[config.mk]
export PLATFORM = ihp-sg13g2
export DESIGN_NAME = clock_time_set
export DESIGN_NICKNAME = d
export VERILOG_FILES = /design/src/rtl/clock_time_set.sv
export SDC_FILE = /design/constraint.sdc
export NUM_CORES = 1
export LEC_CHECK = 0
export BUFFER_PORTS_ARGS = -buffer_cell sg13g2_buf_4
export CAP_MARGIN = 10
export CORE_MARGIN = 20
export CORE_UTILIZATION = 58
export CTS_BUF_LIST = sg13g2_buf_4 sg13g2_buf_8 sg13g2_buf_16
export CTS_CLUSTER_DIAMETER = 80
export DETAILED_ROUTE_END_ITERATION = 8
export GPL_ROUTABILITY_DRIVEN = 1
export GPL_TIMING_DRIVEN = 0
export PLACE_DENSITY = 0.81
export SLEW_MARGIN = 15
export SYNTH_ARGS = -nofsm -noshare
export SYNTH_HDL_FRONTEND = slang
export SYNTH_SLANG_ARGS = --single-unit
[constraint.sdc]
create_clock -name clk -period 1.5 [get_ports clk]
set_input_delay 0.075 -clock clk [delete_from_list [all_inputs] [get_ports clk]]
set_output_delay 0.075 -clock clk [all_outputs]
set_load 0.02 [all_outputs]
[src/rtl/clock_time_set.sv]
// Button conditioning and RUN/SET_HR/SET_MIN time-set FSM; optional auto-repeat under CLOCK_TIME_SET_AUTOREPEAT_EN.
// Raw edge to press pulse is DEBOUNCE_CYCLES+3 cycles; there is no backpressure, and load pulses one cycle on exit from SET_MIN.
module clock_time_set #(
  parameter int DEBOUNCE_CYCLES = 1000000,
  parameter int REPEAT_CYCLES   = 25000000,
  parameter int HOUR_MODE       = 12
) (
  input  logic       clk,
  input  logic       rst_n,
  input  logic       btn_mode,
  input  logic       btn_up,
  input  logic [3:0] cur_min0,
  input  logic [3:0] cur_min1,
  input  logic [3:0] cur_hr0,
  input  logic [3:0] cur_hr1,
  output logic [3:0] set_min0,
  output logic [3:0] set_min1,
  output logic [3:0] set_hr0,
  output logic [3:0] set_hr1,
  output logic       load,
  output logic       setting,
  output logic [3:0] blink_mask
);

  localparam int DCW = $clog2(DEBOUNCE_CYCLES + 1);
  localparam logic [3:0] RST_HR1 = (HOUR_MODE == 12) ? 4'd1 : 4'd0;
  localparam logic [3:0] RST_HR0 = (HOUR_MODE == 12) ? 4'd2 : 4'd0;

  if (!(HOUR_MODE == 12 || HOUR_MODE == 24) || DEBOUNCE_CYCLES < 2 || REPEAT_CYCLES < 2) begin : g_bad_param
    $error("clock_time_set: illegal parameter value");
  end

  typedef enum logic [1:0] {RUN, SET_HR, SET_MIN} state_t;

  // bit 0 = mode button, bit 1 = up button
  logic [1:0]     raw, sync1, sync2, deb, deb_q, press;
  logic [DCW-1:0] db_cnt [2];
  logic           mode_p, up_p, inc, rep_fire;

  assign raw    = {btn_up, btn_mode};
  assign mode_p = press[0];
  assign up_p   = press[1];

  always_ff @(posedge clk or negedge rst_n) begin
    if (!rst_n) begin
      sync1 <= '0;
      sync2 <= '0;
      deb   <= '0;
      deb_q <= '0;
      press <= '0;
      for (int i = 0; i < 2; i++) db_cnt[i] <= '0;
    end else begin
      sync1 <= raw;
      sync2 <= sync1;
      deb_q <= deb;
      press <= deb & ~deb_q;
      for (int i = 0; i < 2; i++) begin
        if (sync2[i] == deb[i]) begin
          db_cnt[i] <= '0;
        end else if (db_cnt[i] == DCW'(DEBOUNCE_CYCLES - 1)) begin
          deb[i]    <= sync2[i];
          db_cnt[i] <= '0;
        end else begin
          db_cnt[i] <= db_cnt[i] + 1'b1;
        end
      end
    end
  end

  state_t state;

`ifdef CLOCK_TIME_SET_AUTOREPEAT_EN
  localparam int RCW = $clog2(REPEAT_CYCLES + 1);
  logic [RCW-1:0] rep_cnt;

  // mode_p always changes state, so it suppresses and clears the repeat
  assign rep_fire = (state != RUN) && deb[1] && !mode_p && (rep_cnt == RCW'(REPEAT_CYCLES - 1));

  always_ff @(posedge clk or negedge rst_n) begin
    if (!rst_n) begin
      rep_cnt <= '0;
    end else if (state == RUN || !deb[1] || mode_p || rep_fire) begin
      rep_cnt <= '0;
    end else begin
      rep_cnt <= rep_cnt + 1'b1;
    end
  end
`else
  assign rep_fire = 1'b0;
`endif

  assign inc = up_p | rep_fire;

  logic       hr_ok, min_ok;
  logic [3:0] cap_hr1, cap_hr0, cap_min1, cap_min0;
  logic [3:0] nxt_hr1, nxt_hr0, nxt_min1, nxt_min0;

  always_comb begin
    if (HOUR_MODE == 12)
      hr_ok = (cur_hr1 == 4'd0 && cur_hr0 != 4'd0 && cur_hr0 <= 4'd9) ||
              (cur_hr1 == 4'd1 && cur_hr0 <= 4'd2);
    else
      hr_ok = (cur_hr1 <= 4'd1 && cur_hr0 <= 4'd9) ||
              (cur_hr1 == 4'd2 && cur_hr0 <= 4'd3);
    min_ok   = (cur_min1 <= 4'd5) && (cur_min0 <= 4'd9);
    cap_hr1  = hr_ok  ? cur_hr1  : RST_HR1;
    cap_hr0  = hr_ok  ? cur_hr0  : RST_HR0;
    cap_min1 = min_ok ? cur_min1 : 4'd0;
    cap_min0 = min_ok ? cur_min0 : 4'd0;
  end

  always_comb begin
    nxt_hr1 = set_hr1;
    nxt_hr0 = set_hr0 + 4'd1;
    if (HOUR_MODE == 12 && set_hr1 == 4'd1 && set_hr0 == 4'd2) begin
      nxt_hr1 = 4'd0;
      nxt_hr0 = 4'd1;
    end else if (HOUR_MODE == 24 && set_hr1 == 4'd2 && set_hr0 == 4'd3) begin
      nxt_hr1 = 4'd0;
      nxt_hr0 = 4'd0;
    end else if (set_hr0 == 4'd9) begin
      nxt_hr1 = set_hr1 + 4'd1;
      nxt_hr0 = 4'd0;
    end

    nxt_min1 = set_min1;
    nxt_min0 = set_min0 + 4'd1;
    if (set_min0 == 4'd9) begin
      nxt_min0 = 4'd0;
      nxt_min1 = (set_min1 == 4'd5) ? 4'd0 : set_min1 + 4'd1;
    end
  end

  always_ff @(posedge clk or negedge rst_n) begin
    if (!rst_n) begin
      state      <= RUN;
      set_hr1    <= RST_HR1;
      set_hr0    <= RST_HR0;
      set_min1   <= 4'd0;
      set_min0   <= 4'd0;
      load       <= 1'b0;
      setting    <= 1'b0;
      blink_mask <= 4'b0000;
    end else begin
      load <= 1'b0;
      case (state)
        RUN: begin
          if (mode_p) begin
            state      <= SET_HR;
            set_hr1    <= cap_hr1;
            set_hr0    <= cap_hr0;
            set_min1   <= cap_min1;
            set_min0   <= cap_min0;
            setting    <= 1'b1;
            blink_mask <= 4'b1100;
          end
        end
        SET_HR: begin
          if (mode_p) begin
            state      <= SET_MIN;
            blink_mask <= 4'b0011;
          end else if (inc) begin
            set_hr1 <= nxt_hr1;
            set_hr0 <= nxt_hr0;
          end
        end
        SET_MIN: begin
          if (mode_p) begin
            state      <= RUN;
            load       <= 1'b1;
            setting    <= 1'b0;
            blink_mask <= 4'b0000;
          end else if (inc) begin
            set_min1 <= nxt_min1;
            set_min0 <= nxt_min0;
          end
        end
        default: begin
          state      <= RUN;
          setting    <= 1'b0;
          blink_mask <= 4'b0000;
        end
      endcase
    end
  end

endmodule

# After elaboration in Yosys (flattened, before gate mapping)
# Cells that the tools add are included.
[word_totals]
ff_bits = 74
latchBits = 0
mem_bits_rw = 0
rom_bits = 0
in_bits = 20
output_inout_bits = 22
word_cells = 115
n_memories = 0
[op_classes]
n_addsub = 6
n_mul = 0
div_mod_pow = 0
magnitude_cmp = 4
n_eq_ne = 21
shifts = 0
mux = 44
bitwise_logic = 5
n_reduce_logical = 19
[ops]
columns = ["operator", "count"]
rows = [
  ["4-bit two-way mux", 26],
  ["20-bit two-way mux", 4],
  ["20-bit by 1-bit adder with 20-bit output (second input constant)", 2],
  ["20-bit equality test (second input constant)", 2],
  ["4-bit case mux with 2 select lines", 4],
  ["4-bit by 1-bit adder with 4-bit output (second input constant)", 4],
  ["2-bit != test (second input constant)", 8],
  ["4-bit case mux with 3 select lines", 1],
  ["5-bit AND reduction", 2],
  ["4-bit by 1-bit equality test with 1-bit output (second input constant)", 2],
  ["4-bit equality test (second input constant)", 2],
  ["4-bit <= comparator (second input constant)", 2],
  ["4-bit AND reduction", 2],
  ["2-bit two-way mux", 3],
  ["2-bit case mux with 3 select lines", 1],
  ["3-bit AND reduction", 2],
  ["1-bit logical AND", 5],
  ["4-bit by 2-bit equality test with 1-bit output (second input constant)", 1],
  ["4-bit by 3-bit equality test with 1-bit output (second input constant)", 1],
  ["4-bit by 2-bit <= comparator with 1-bit output (second input constant)", 1],
  ["4-bit by 3-bit <= comparator with 1-bit output (second input constant)", 1],
  ["4-bit logical NOT", 1],
  ["1-bit two-way mux", 4],
  ["2-bit AND reduction", 2],
  ["12 further kinds", 16],
]

# Depth between registers and ports, before layout
# Gate-level depths: netlist (run 1).
[logic_depth]
depth_word = 7
ltp_mapped = 7
ltp_nobuf = 5

# Worst setup path after synthesis (run 1)
# Ideal clock, no wire load.
[synth_path]
path_kind = "flip-flop to flip-flop"
start = "reg, netlist name blink_mask[2]"
end = "reg set_hr1[3]"
setup_ns = 0.119
t_arrival_ns = 1.087
t_required_ns = 1.381
slack_ns = 0.294
stages_incl_launch_ff = 8
path_buffers = 2
period_less_slack_ns = 1.206
cell_sequence = "dfrbpq_1 > buf_4 > nand3b_1 > a21o_1 > buf_2 > a21o_1 > or4_1 > nand3_1"
[synth_lines]
columns = ["element", "line", "text"]
rows = [
  ["end signal: assignment", "150", "set_hr1 <= cap_hr1;"],
  ["end signal: assignment", "163", "set_hr1 <= nxt_hr1;"],
  ["end: declaration", "19", "output logic [3:0] set_hr1,"],
]

==> implementation parameters, run 1 <==
Parameter                              Value

Status
  Outcome    finished with violations
  Violated checks    max-fanout violations

Setup path
  Slowest stage delay, CP    0.39 ns
  Cells on worst reg2reg path    7
  Worst path cell trace    buf_2 -> buf_1 -> nor2b_1 -> and2_1 -> a22oi_1 -> dlygate4sd3_1 -> o21ai_1
  Data arrival time of the worst path    1.75 ns
  Library cell contributing the largest single delay on the critical path    dlygate4sd3_1
  Total stage count of the critical path    7
  Endpoint required time on the critical path    1.83 ns
  Bufs and invs on worst path    3
  Highest fanout seen on the critical path    8
  Critical Path End Type    flip-flop
  Critical path class    flip-flop to flip-flop
  Worst setup SP type    flip-flop
  Cell family contributing the most delay on the critical path    buffers and inverters

STA
  Final Max Slew Viols    0
  Fmax    703.9 MHz
  Final setup violation count    0
  Worst path setup slack after routing    0.07924 ns
  Setup repair after global routing missed its margin    false
  Final critical-path share of the clock period    0.9472
  Final hold violations    0
  Actual transition at the worst max-transition pin    0.3312 ns
  Worst setup skew after layout    0.002448 ns
  Final critical path time including I/O delays and setup    1.421 ns
  Number of max-fanout violations in the final report    1
  Worst rel slew slack    0.8679

Drt
  Post-DR vias/cell    6.241
  DR WL Metal4    488 um
  Iteration count of the initial detailed-routing pass    4
  Routed via count    3077
  Routed length per instance    23.54 um
  Drt initial violations    187
  Post-DRT Antenna Nets    0
  Wire length on Metal2    6388 um
  DR DRC count    0
  Final WL    11610 um
  Metal3 wire length    4709 um

Yosys
  Number of instances in the synthesized netlist    385
  Yosys warning count    1
  Share of cell area taken by muxes after synthesis    0.008411
  Number of library cell types mapped by synthesis    30
  Summed instance area of the synthesized netlist    6472 um^2
  Main combinational cell family by area after synthesis    simple AND/OR/NAND/NOR gates
  Seq/Total Area, Yosys    0.5299
  Compound-gate portion of the synthesized area    0.09108
  XOR/XNOR Fraction of Synth Area    0.08747
  Synthesized area divided by synthesized cell count    16.81 um^2
  Number of flip-flops and latches in the synthesized netlist    70
  Mapped Nets    405
  Simple-gate area share of the yosys netlist    0.2534

Global routing
  Via count of the first global-routing pass    3069
  Wire length of the first global-routing pass    19230 um
  Layer with the highest usage    Metal2
  Metal2 Track Usage GR    0.2153
  Largest net degree at the start of global routing    17
  GRT Total Usage    0.07864
  Metal3 layer usage reported by global route    0.1110
  GR Metal4 Demand/Resource    0.001515
  Initial antenna violation count    0
  Leftover overflow at the end of global routing    0

Floorplanning
  Die area    21210 um^2
  Number of placement rows    27
  Starting Density    0.6032
  Floorplan die width    145.6 um
  Placeable Area    10730 um^2
  Number of top-level pins    42
  Vert. Die Dim    145.6 um
  Inserted tap cell count    0

Placed design
  Detail Placement HPWL    8290 um
  Final weighted congestion in routability-driven placement    0.5258
  PortBufs    41
  Inst Count DP    445
  Setup WS pre-CTS    -0.03153 ns

Cells and area
  Multi-input gate area    2865 um^2
  Register area    3431 um^2
  FILL cells    412
  Layout area overhead    29.24%
  Share of final-layout standard cells stronger than drive strength 1    0.1481
  ANT cells    0
  Total Nets Final    505
  Final core utilization    0.7796
  Fin cells    493

Pwr
  Power density of the placed cells    591.3 nW/um^2
  Worst-case vdd ir drop    7.834 mV
  Leakage dissipation    219.0 nW

Clocking
  CTS HTree Levels    4
  Clk pin slew, worst setup/hold paths    0.03 ns
  CTS tree    done
  Maximum buffer depth of the clock tree    2
  Clock sink count    70
  Total clock buffers created by CTS    17
  Clock Tree Root    buf_4
  Clock latency reported for the late side of the worst-skew pair    0.46 ns

Min path
  Cell depth of the worst min-delay path    6
  Hold WC Path Type    input port to flip-flop

Job
  Count of maximum capacitance violations    0
-- cell usage after synthesis (all sizes together) --
cell type / count / share of area
a21o: 4 / 0.0079
a21oi: 17 / 0.024
a221oi: 2 / 0.0045
a22oi: 6 / 0.010
and2: 9 / 0.013
and3: 4 / 0.0079
and4: 3 / 0.0067
buf: 14 / 0.018
dfrbpq: 70 / 0.53
inv: 14 / 0.012
mux2: 3 / 0.0084
nand2: 33 / 0.037
nand2b: 7 / 0.0098
nand3: 17 / 0.024
nand3b: 5 / 0.0098
nand4: 14 / 0.024
nor2: 56 / 0.063
nor2b: 13 / 0.018
nor3: 7 / 0.0098
nor4: 10 / 0.020
o21ai: 32 / 0.045
or2: 3 / 0.0042
or3: 1 / 0.0020
or4: 2 / 0.0045
xnor2: 17 / 0.038
xor2: 22 / 0.049
-- area by class of cell --
type                            instances  area share
Sequential cell                        70      0.4102
Multi-Input combinational cell        287      0.3425
Timing Repair Buffer                   81      0.1293
Clock buffer                           17     0.08850
Buffer                                 14     0.01388
Inverter                               14    0.009111
Clock inverter                         10    0.006508
-- worst register-to-register path, stage delays in order (launching register included) --
cell	delay [ns]
dfrbpq_1	0.22
buf_2	0.11
buf_1	0.14
nor2b_1	0.17
and2_1	0.13
a22oi_1	0.06
dlygate4sd3_1	0.39
o21ai_1	0.07
-- registers in the layout (all words and copies together), names as in the netlist, 4 cells and up --
register  count
set_min1      4
db_cnt       40
set_min0      4
set_hr0       4
set_hr1       4
-- path summary, 6_finish.rpt --
check / from / slack, ns / end
hold reg to reg: sync1[1]$_DFF_PN0_ / 0.20 / sync2[1]$_DFF_PN0_
setup / recovery: blink_mask[1]$_DFFE_PN0P_ / 0.08 / set_hr0[2]$_DFFE_PN0P_
max in group asynchronous: rst_n / 0.53 / db_cnt[18]$_DFF_PN0_
setup reg to reg: blink_mask[1]$_DFFE_PN0P_ / 0.08 / set_hr0[2]$_DFFE_PN0P_
min in group asynchronous: rst_n / 0.33 / db_cnt[35]$_DFF_PN0_
hold / removal: cur_hr1[1] / 0.07 / set_hr1[0]$_DFFE_PN1P_
-- per-stage QoR --
stage	power (W)	cell area [um^2]	setup TNS, ns	hold WS (ns)
final	0.004946	8364	0	0.07493
after global routing	0.005083	8364	0	0.05246
after CTS	0.004980	8346	0	0.05158
after detailed placement	0.002649	7205	-0.03153	0.1675
after global placement	0.002636	7067	0	0.1669
after floorplan	0.002575	6472	0	0.1072
-- cell usage in the layout, fill, tap and decap left out, drive strengths merged, types with 17 or more instances in the layout --
cell type    netlist  final
a21oi             17     17
buf               14     91
dfrbpq            70     70
dlygate4sd3        0     21
inv               14     24
nand2             33     33
nand3             17     17
nor2              56     56
o21ai             32     32
xnor2             17     17
xor2              22     22
-- routing by layer --
metal   part of all wire  vias to the layer above
Metal5            0.0017                        -
Metal4             0.042                        3
Metal3              0.41                       94
Metal2              0.55                     1391
Metal1                 -                     1589
-- repair_timing --
item | in CTS | in global routing
endpoints found under the hold margin | 16 | 0
setup endpoints to repair | 1 | 9
setup buffers | 0 | 0
hold buffers | 21 | 0
cloned | 0 | 0
pin swaps | 0 | 1
resized for setup | 2 | 5
-- cells by family (layout without fill, tap and decap cells) --
group / count (synthesis) / count (layout)
xor gates and xnor gates: 39 / 39
and+or+nand+nor: 184 / 184
AOI/OAI and AO/OA: 61 / 61
DFF: 70 / 70
muxes: 3 / 3
buffers and inverters: 28 / 136
-- power by group --
group          internal, W  switching [W]
clock              0.00165       0.000643
combinational    0.0000726      0.0000664
sequential         0.00250      0.0000124
Power figures use the tool's default switching activity.
==> inputs of run 2 (changes only) <==
- CORE_ASPECT_RATIO: unset -> 2
- clock period: 1.5 -> 1.56 ns (I/O delays scaled with it)
==> run 2 against run 1 <==
Against the previous run: the flow still finishes with violations (max-fanout violations); sequential power is 4% lower; largest power group unchanged; cell count decreased by 3.0%; die area up 2.4%; clock skew increased by 0.0029 ns; maximum frequency is 1.8% lower.
==> implementation parameters, run 2 (synthesized netlist as in run 1, its figures left out) <==
Parameter                              Value

Clocking
  Clock sink count    70 (unchanged)
  Clk pin slew, worst setup/hold paths    0.03 ns (about the same)
  Clock Tree Root    buf_8
  CTS HTree Levels    4 (unchanged)
  Maximum buffer depth of the clock tree    2 (unchanged)
  CTS tree    done
  Number of buffers inserted by post-CTS setup repair    0 (unchanged)
  Clock latency reported for the late side of the worst-skew pair    0.29 ns (-0.17 ns)
  Total clock buffers created by CTS    17 (unchanged)

Pwr
  Switch share    0.1450 (-0.0008997)
  Switching power total    0.0006812 W (-5.6%)
  Leakage dissipation    223.3 nW (+2.0%)
  Pint    0.004015 W (-4.9%)
  Power density of the placed cells    579.1 nW/um^2 (-2.1%)
  Share of power burned in registers    0.516 (+0.007)
  Combinational group share of total power    0.024 (-0.004)
  Power, Total    0.004697 W (-5.0%)
  Relative contribution of the clock network to total power    0.459 (-0.004)
  Worst-case vdd ir drop    9.306 mV (+19%)

Status
  Outcome    finished with violations
  Violated checks    max-fanout violations

STA
  Final critical path time including I/O delays and setup    1.447 ns (+0.02593 ns)
  Total Negative Setup Slacks    0 ns (unchanged)
  Final Max Slew Viols    0 (unchanged)
  Actual transition at the worst max-transition pin    0.2866 ns (-0.04457 ns)
  Number of max-fanout violations in the final report    1 (unchanged)
  Setup repair after global routing missed its margin    false
  Final critical-path share of the clock period    0.9274 (-0.01981)
  Final setup violation count    0 (unchanged)
  Worst setup skew after layout    0.005314 ns (+0.002865 ns)
  Fmax    691.2 MHz (-1.8%)
  Final hold violations    0 (unchanged)
  Worst rel slew slack    0.8857 (+0.01777)

Floorplanning
  Number of top-level pins    42 (unchanged)
  Placeable Area    10690 um^2 (-0.39%)
  Floorplan die width    114.7 um (-21%)
  Number of placement rows    38 (+41%)
  Die area    21720 um^2 (+2.4%)
  Starting Density    0.6056 (+0.002356)
  Vert. Die Dim    189.4 um (+30%)
  Inserted tap cell count    0 (unchanged)

Min path
  Hold WC Path Type    input port to flip-flop
  Cell depth of the worst min-delay path    3 (-3)
  Critical hold path startpoint    cur_min0[0]
  Worst hold path endpoint    set_min0[0]$_DFFE_PN0P_

Cells and area
  ANT cells    0 (unchanged)
  Multi-input gate area    2852 um^2 (-0.44%)
  Layout area overhead    25.32%
  Final design area excluding fillers    8110 um^2 (-3.0%)
  Most common cell after layout, fill and taps aside    dfrbpq_1
  FILL cells    439 (+6.6%)
  Register area    3429 um^2 (about the same)
  Total Nets Final    490 (-3.0%)
  Max FFs per register    40 (unchanged)
  Share of final-layout standard cells stronger than drive strength 1    0.1423 (-0.005814)
  Leading cell types in the layout, fill and taps excluded    dfrbpq_1, nor2_1, buf_4, nand2_1, o21ai_1
  Fin cells    478 (-3.0%)
  Largest Register    db_cnt

Placed design
  Detail Placement HPWL    8333 um (+0.51%)
  Inst Count DP    445 (unchanged)
  Final weighted congestion in routability-driven placement    0.4715 (-10%)
  PortBufs    41 (unchanged)
  Area after DPL    7205 um^2 (unchanged)

Setup path
  Worst setup SP type    flip-flop
  Capturing point of the worst reg2reg path    set_hr1[3]$_DFFE_PN0P_
  Critical path class    flip-flop to flip-flop
  Reg-to-reg slack, setup    0.11 ns (+0.03 ns)
  Highest fanout seen on the critical path    8 (unchanged)
  Endpoint required time on the critical path    1.73 ns (-0.10 ns)
  Critical Path End Type    flip-flop
  Startpoint of the worst register-to-register path    blink_mask[2]$_DFFE_PN0P_
  Cells on worst reg2reg path    9 (+2)
  Critical Path Start    blink_mask[2]$_DFFE_PN0P_
  Data arrival time of the worst path    1.62 ns (-0.13 ns)

Drt
  DR DRC count    0 (unchanged)
  Post-DR vias/cell    6.153 (-1.4%)
  Drt initial violations    212 (+13%)
  Iteration count of the initial detailed-routing pass    4 (unchanged)
  Post-DRT Antenna Nets    0 (unchanged)
  Final WL    11210 um (-3.4%)
  Routed length per instance    23.45 um (-0.41%)
  Routed via count    2941 (-4.4%)

Global routing
  GRT Total Usage    0.07582 (-0.002823)
  Via count of the first global-routing pass    2834 (-7.7%)
  Leftover overflow at the end of global routing    0 (unchanged)
  Largest net degree at the start of global routing    17 (unchanged)
  Initial antenna violation count    0 (unchanged)
  Wire length of the first global-routing pass    18160 um (-5.6%)

Job
  Count of maximum capacitance violations    0 (unchanged)
[run 2: worst max-delay path by stage]
stage	slack, ns	depth (start not counted)	end
2_1_floorplan	0.35	7	set_hr1[3]$_DFFE_PN0P_
3_3_place_gp	0.29	6	db_cnt[16]$_DFF_PN0_
3_5_place_dp	0.05	9	set_hr1[3]$_DFFE_PN0P_
4_1_cts	0.04	9	set_hr1[3]$_DFFE_PN0P_
5_1_grt	0.02	9	set_hr1[3]$_DFFE_PN0P_
6_report	0.11	9	set_hr1[3]$_DFFE_PN0P_
[run 2: area by class of cell]
type / instances / share of cell area
Inverter: 14 / 0.009396
Buffer: 14 / 0.01432
Timing Repair Buffer: 66 / 0.1027
Clock buffer: 17 / 0.09239
Sequential cell: 70 / 0.4228
Multi-Input combinational cell: 287 / 0.3517
Clock inverter: 10 / 0.006711
[run 2: worst max-delay path, stage by stage (launching register included)]
cell      delay [ns]
dfrbpq_1        0.21
buf_4           0.11
buf_2           0.11
nand3b_1        0.12
a21o_1          0.13
buf_2           0.07
buf_1           0.14
a21o_2          0.20
or4_1           0.19
nand3_1         0.04
[run 2: what timing repair did]
item	4_1_cts	5_1_grt
hold endpoints to repair	6	0
hold buffers	6	0
resized for setup	0	2
endpoints found under the setup margin	0	4
[run 2: power groups by stage]
stage                     Clock [W]  Combinational (W)  Sequential, W
after floorplan                   0          0.0000334        0.00244
after global placement            0          0.0000915        0.00244
after detailed placement          0           0.000104        0.00244
after CTS                   0.00218           0.000115        0.00242
after global routing        0.00225           0.000126        0.00242
final                       0.00216           0.000114        0.00242
[run 2: per-layer routing]
| metal | up-vias | wire (um) | global-route usage |
|---|---|---|---|
| Metal2 | 1305 | 6712 | 0.2185 |
| Metal4 | 3 | 390 | 0.001067 |
| Metal1 | 1559 | - | - |
| Metal5 | - | 12 | 0 |
| Metal3 | 74 | 4092 | 0.09569 |
[run 2: metrics by stage]
| stage | util | setup slack, ns | hold WS [ns] |
|---|---|---|---|
| final | 0.7589 | 0.1133 | 0.02583 |
| after global routing | 0.7589 | 0.01726 | 0.01620 |
| after CTS | 0.7586 | 0.04130 | 0.01060 |
| after detailed placement | 0.6742 | 0.04641 | 0.1703 |
| after global placement | 0.6613 | 0.2859 | 0.1700 |
| after floorplan | - | 0.3545 | 0.1102 |
==> inputs of run 3 (changes only) <==
- ABC_AREA: unset -> 1
- CORE_MARGIN: 20 -> unset
- PLACE_DENSITY: 0.81 -> 0.82
==> run 3 against run 2 <==
Against the previous run: the run ends with max-fanout violations, negative setup slack unresolved; utilization is 8.0 points higher; cell area is 3.5% higher; clock-buffer cell count unchanged; global-route usage increased by 2.4 points; total power is 0.68% higher; setup slack got worse by 0.31 ns; highest routed layer is now Metal4.
==> implementation parameters, run 3 <==
Parameter                              Value

STA
  Total Negative Setup Slacks    -1.659 ns (-1.659 ns)
  Worst rel slew slack    0.9065 (+0.02080)
  Worst setup skew after layout    0.006563 ns (+0.001250 ns)
  Number of max-fanout violations in the final report    1 (unchanged)
  Final critical path time including I/O delays and setup    1.760 ns (+0.3135 ns)
  Worst path setup slack after routing    -0.2002 ns (-0.3135 ns)
  Fmax    568.1 MHz (-18%)
  Actual transition at the worst max-transition pin    0.2345 ns (-0.05216 ns)
  Final critical-path share of the clock period    1.128 (+0.2009)
  Final Max Slew Viols    0 (unchanged)
  Final setup violation count    17 (+17)
  Setup repair after global routing missed its margin    true
  Final hold violations    0 (unchanged)

Yosys
  Number of instances in the synthesized netlist    390 (+1.3%)
  Area contributors post-synth    dfrbpq_1, nor2_1, inv_1
  Synth area leader    dfrbpq_1
  Area share of the largest cell type after synthesis    0.5673 (+0.03738)
  Number of flip-flops and latches in the synthesized netlist    70 (unchanged)
  Commonest cells in the synthesized netlist    inv_1, dfrbpq_1, nor2_1, nand2_1, nor3_1
  Top FF cell, synth    dfrbpq_1
  Most frequently used cell type in the post-synthesis netlist    inv_1
  Mapped Nets    410 (+1.2%)
  Synthesized area divided by synthesized cell count    15.50 um^2 (-7.8%)
  Yosys warning count    1 (unchanged)
  Seq/Total Area, Yosys    0.5673 (+0.03738)
  Summed instance area of the synthesized netlist    6046 um^2 (-6.6%)
  Number of library cell types mapped by synthesis    22 (-27%)

Drt
  Post-DR vias/cell    6.106 (-0.76%)
  Post-DRT Antenna Nets    0 (unchanged)
  Routed via count    3346 (+14%)
  Iteration count of the initial detailed-routing pass    5 (+1)
  Drt initial violations    209 (-1.4%)
  DR DRC count    0 (unchanged)
  Routed length per instance    24.23 um (+3.4%)
  Final WL    13280 um (+18%)

Clocking
  Maximum buffer depth of the clock tree    2 (unchanged)
  Clock latency reported for the late side of the worst-skew pair    0.29 ns (about the same)
  CTS tree    done
  Total clock buffers created by CTS    17 (unchanged)
  Clock Tree Root    buf_8
  Clock sink count    70 (unchanged)
  CTS HTree Levels    4 (unchanged)
  Clk pin slew, worst setup/hold paths    0.03 ns (about the same)

Floorplanning
  Vert. Die Dim    179.4 um (-5.3%)
  Inserted tap cell count    0 (unchanged)
  Starting Density    0.6044 (-0.001213)
  Placeable Area    10000 um^2 (-6.4%)
  Number of top-level pins    42 (unchanged)
  Die area    19230 um^2 (-11%)
  Floorplan die width    107.2 um (-6.5%)
  Number of placement rows    37 (-2.6%)

Cells and area
  Share of final-layout standard cells stronger than drive strength 1    0.2172 (+0.07489)
  Total Nets Final    560 (+14%)
  Most common cell after layout, fill and taps aside    buf_1
  ANT cells    0 (unchanged)
  Layout area overhead    38.81%
  Largest Register    db_cnt
  Max FFs per register    40 (unchanged)
  Leading cell types in the layout, fill and taps excluded    buf_1, inv_1, dfrbpq_1, nor2_1, buf_4

Placed design
  Detail Placement HPWL    7420 um (-11%)
  PortBufs    41 (unchanged)
  Setup WS pre-CTS    -0.3036 ns (-0.3500 ns)
  Final weighted congestion in routability-driven placement    0.4623 (-2.0%)

Setup path
  Data arrival time of the worst path    1.92 ns (+0.30 ns)
  Critical Path End Type    flip-flop
  Worst setup SP type    flip-flop
  Highest fanout seen on the critical path    5 (-3)
  Endpoint required time on the critical path    1.72 ns (about the same)
  Critical path class    flip-flop to flip-flop

Pwr
  Leakage dissipation    176.2 nW (-21%)
  Power density of the placed cells    563.5 nW/um^2 (-2.7%)
  Worst-case vdd ir drop    9.426 mV (+1.3%)

Job
  Count of maximum capacitance violations    0 (unchanged)

Global routing
  Largest net degree at the start of global routing    17 (unchanged)
  Initial antenna violation count    0 (unchanged)
  Wire length of the first global-routing pass    20590 um (+13%)
  Via count of the first global-routing pass    3152 (+11%)
  Leftover overflow at the end of global routing    0 (unchanged)
  GRT Total Usage    0.09948 (+0.02366)

Status
  Violated checks    max-fanout violations, negative setup slack
  Outcome    finished with violations

Min path
  Hold WC Path Type    input port to flip-flop
## run 3: cell count changes in the layout (fill, tap and decap cells not counted), moves of 9 or more
cell,delta
inv_1,+49
xnor2_1,-15
inv_2,+9
nor3_1,+23
buf_1,+47
nor3_2,+18
xor2_1,-19
nor2b_1,-10
o21ai_1,-15
## run 3: routing by layer
layer,wire [um],track usage,up-vias
Metal1,-,-,1650
Metal2,7439,0.2860,1510
Metal3,4564,0.1165,186
Metal4,1275,0.01495,0
Metal5,0,0,-
## run 3: cell families (layout without fill, tap and decap cells)
logic type | after synthesis | count (layout) | synth area share
xor+xnor | 5 | 5 | 0.01201
mux | 2 | 2 | 0.006003
simple gates | 188 | 188 | 0.2668
flops | 70 | 70 | 0.5673
buf+inv | 77 | 235 | 0.07083
compound gates | 48 | 48 | 0.07708
## run 3: final cells by class
type                    count  area, um^2
plain buffers               5       36.29
clock buffers              17       749.3
clock inverters            10       54.43
fillers                   341        1611
inverters                  72       408.2
multi-input cells         243        2326
flip-flops and latches     70        3438
repair buffers            131        1379
## run 3: repair_timing
action	in CTS	in global routing
setup buffers	60	45
gates resized for setup	17	35
setup endpoints to repair	12	34
hold buffers	10	0
pin swaps	19	27
endpoints found under the hold margin	10	0
## run 3: stage by stage
| stage | cell area (um^2) | util | hold WS, ns | std cells | total power (W) |
|---|---|---|---|---|---|
| after floorplan | 6046 | - | 0.1102 | 390 | 0.002464 |
| after global placement | 6641 | 0.6639 | 0.1700 | 431 | 0.002520 |
| after detailed placement | 6735 | 0.6733 | 0.1702 | 444 | 0.002531 |
| after CTS | 8188 | 0.8186 | 0.005574 | 540 | 0.004730 |
| after global routing | 8392 | 0.8389 | 0.04176 | 548 | 0.004834 |
| final | 8392 | 0.8389 | 0.05347 | 548 | 0.004729 |
## run 3: worst paths after layout
check | startpoint | to | slack, ns | depth (start not counted)
max | db_cnt[20]$_DFF_PN0_ | db_cnt[39]$_DFF_PN0_ | -0.20 | 12
min | cur_min1[0] | set_min1[0]$_DFFE_PN0P_ | 0.05 | 3
max reg2reg | db_cnt[20]$_DFF_PN0_ | db_cnt[39]$_DFF_PN0_ | -0.20 | 12
min reg2reg | sync1[1]$_DFF_PN0_ | sync2[1]$_DFF_PN0_ | 0.19 | 0
max in group asynchronous | rst_n | db_cnt[23]$_DFF_PN0_ | 0.86 | 4
min in group asynchronous | rst_n | db_cnt[8]$_DFF_PN0_ | 0.37 | 3
## run 3: power breakdown
part	switching, W	internal [W]
clock	0.000635	0.00155
combinational	0.0000664	0.0000558
sequential	0.00000574	0.00241
total	0.000707	0.00402
## run 3: worst max-delay path, cell delays in order, from the launching register on
cell and delay, ns:
dfrbpq_2 0.19, nand2_2 0.07, nor3_2 0.12, nand4_1 0.21, buf_2 0.14, nor3_2 0.08
nand3_1 0.15, nor3_2 0.13, nand3_1 0.10, buf_4 0.10, nor3_2 0.15, nand3_1 0.12
a21oi_1 0.07
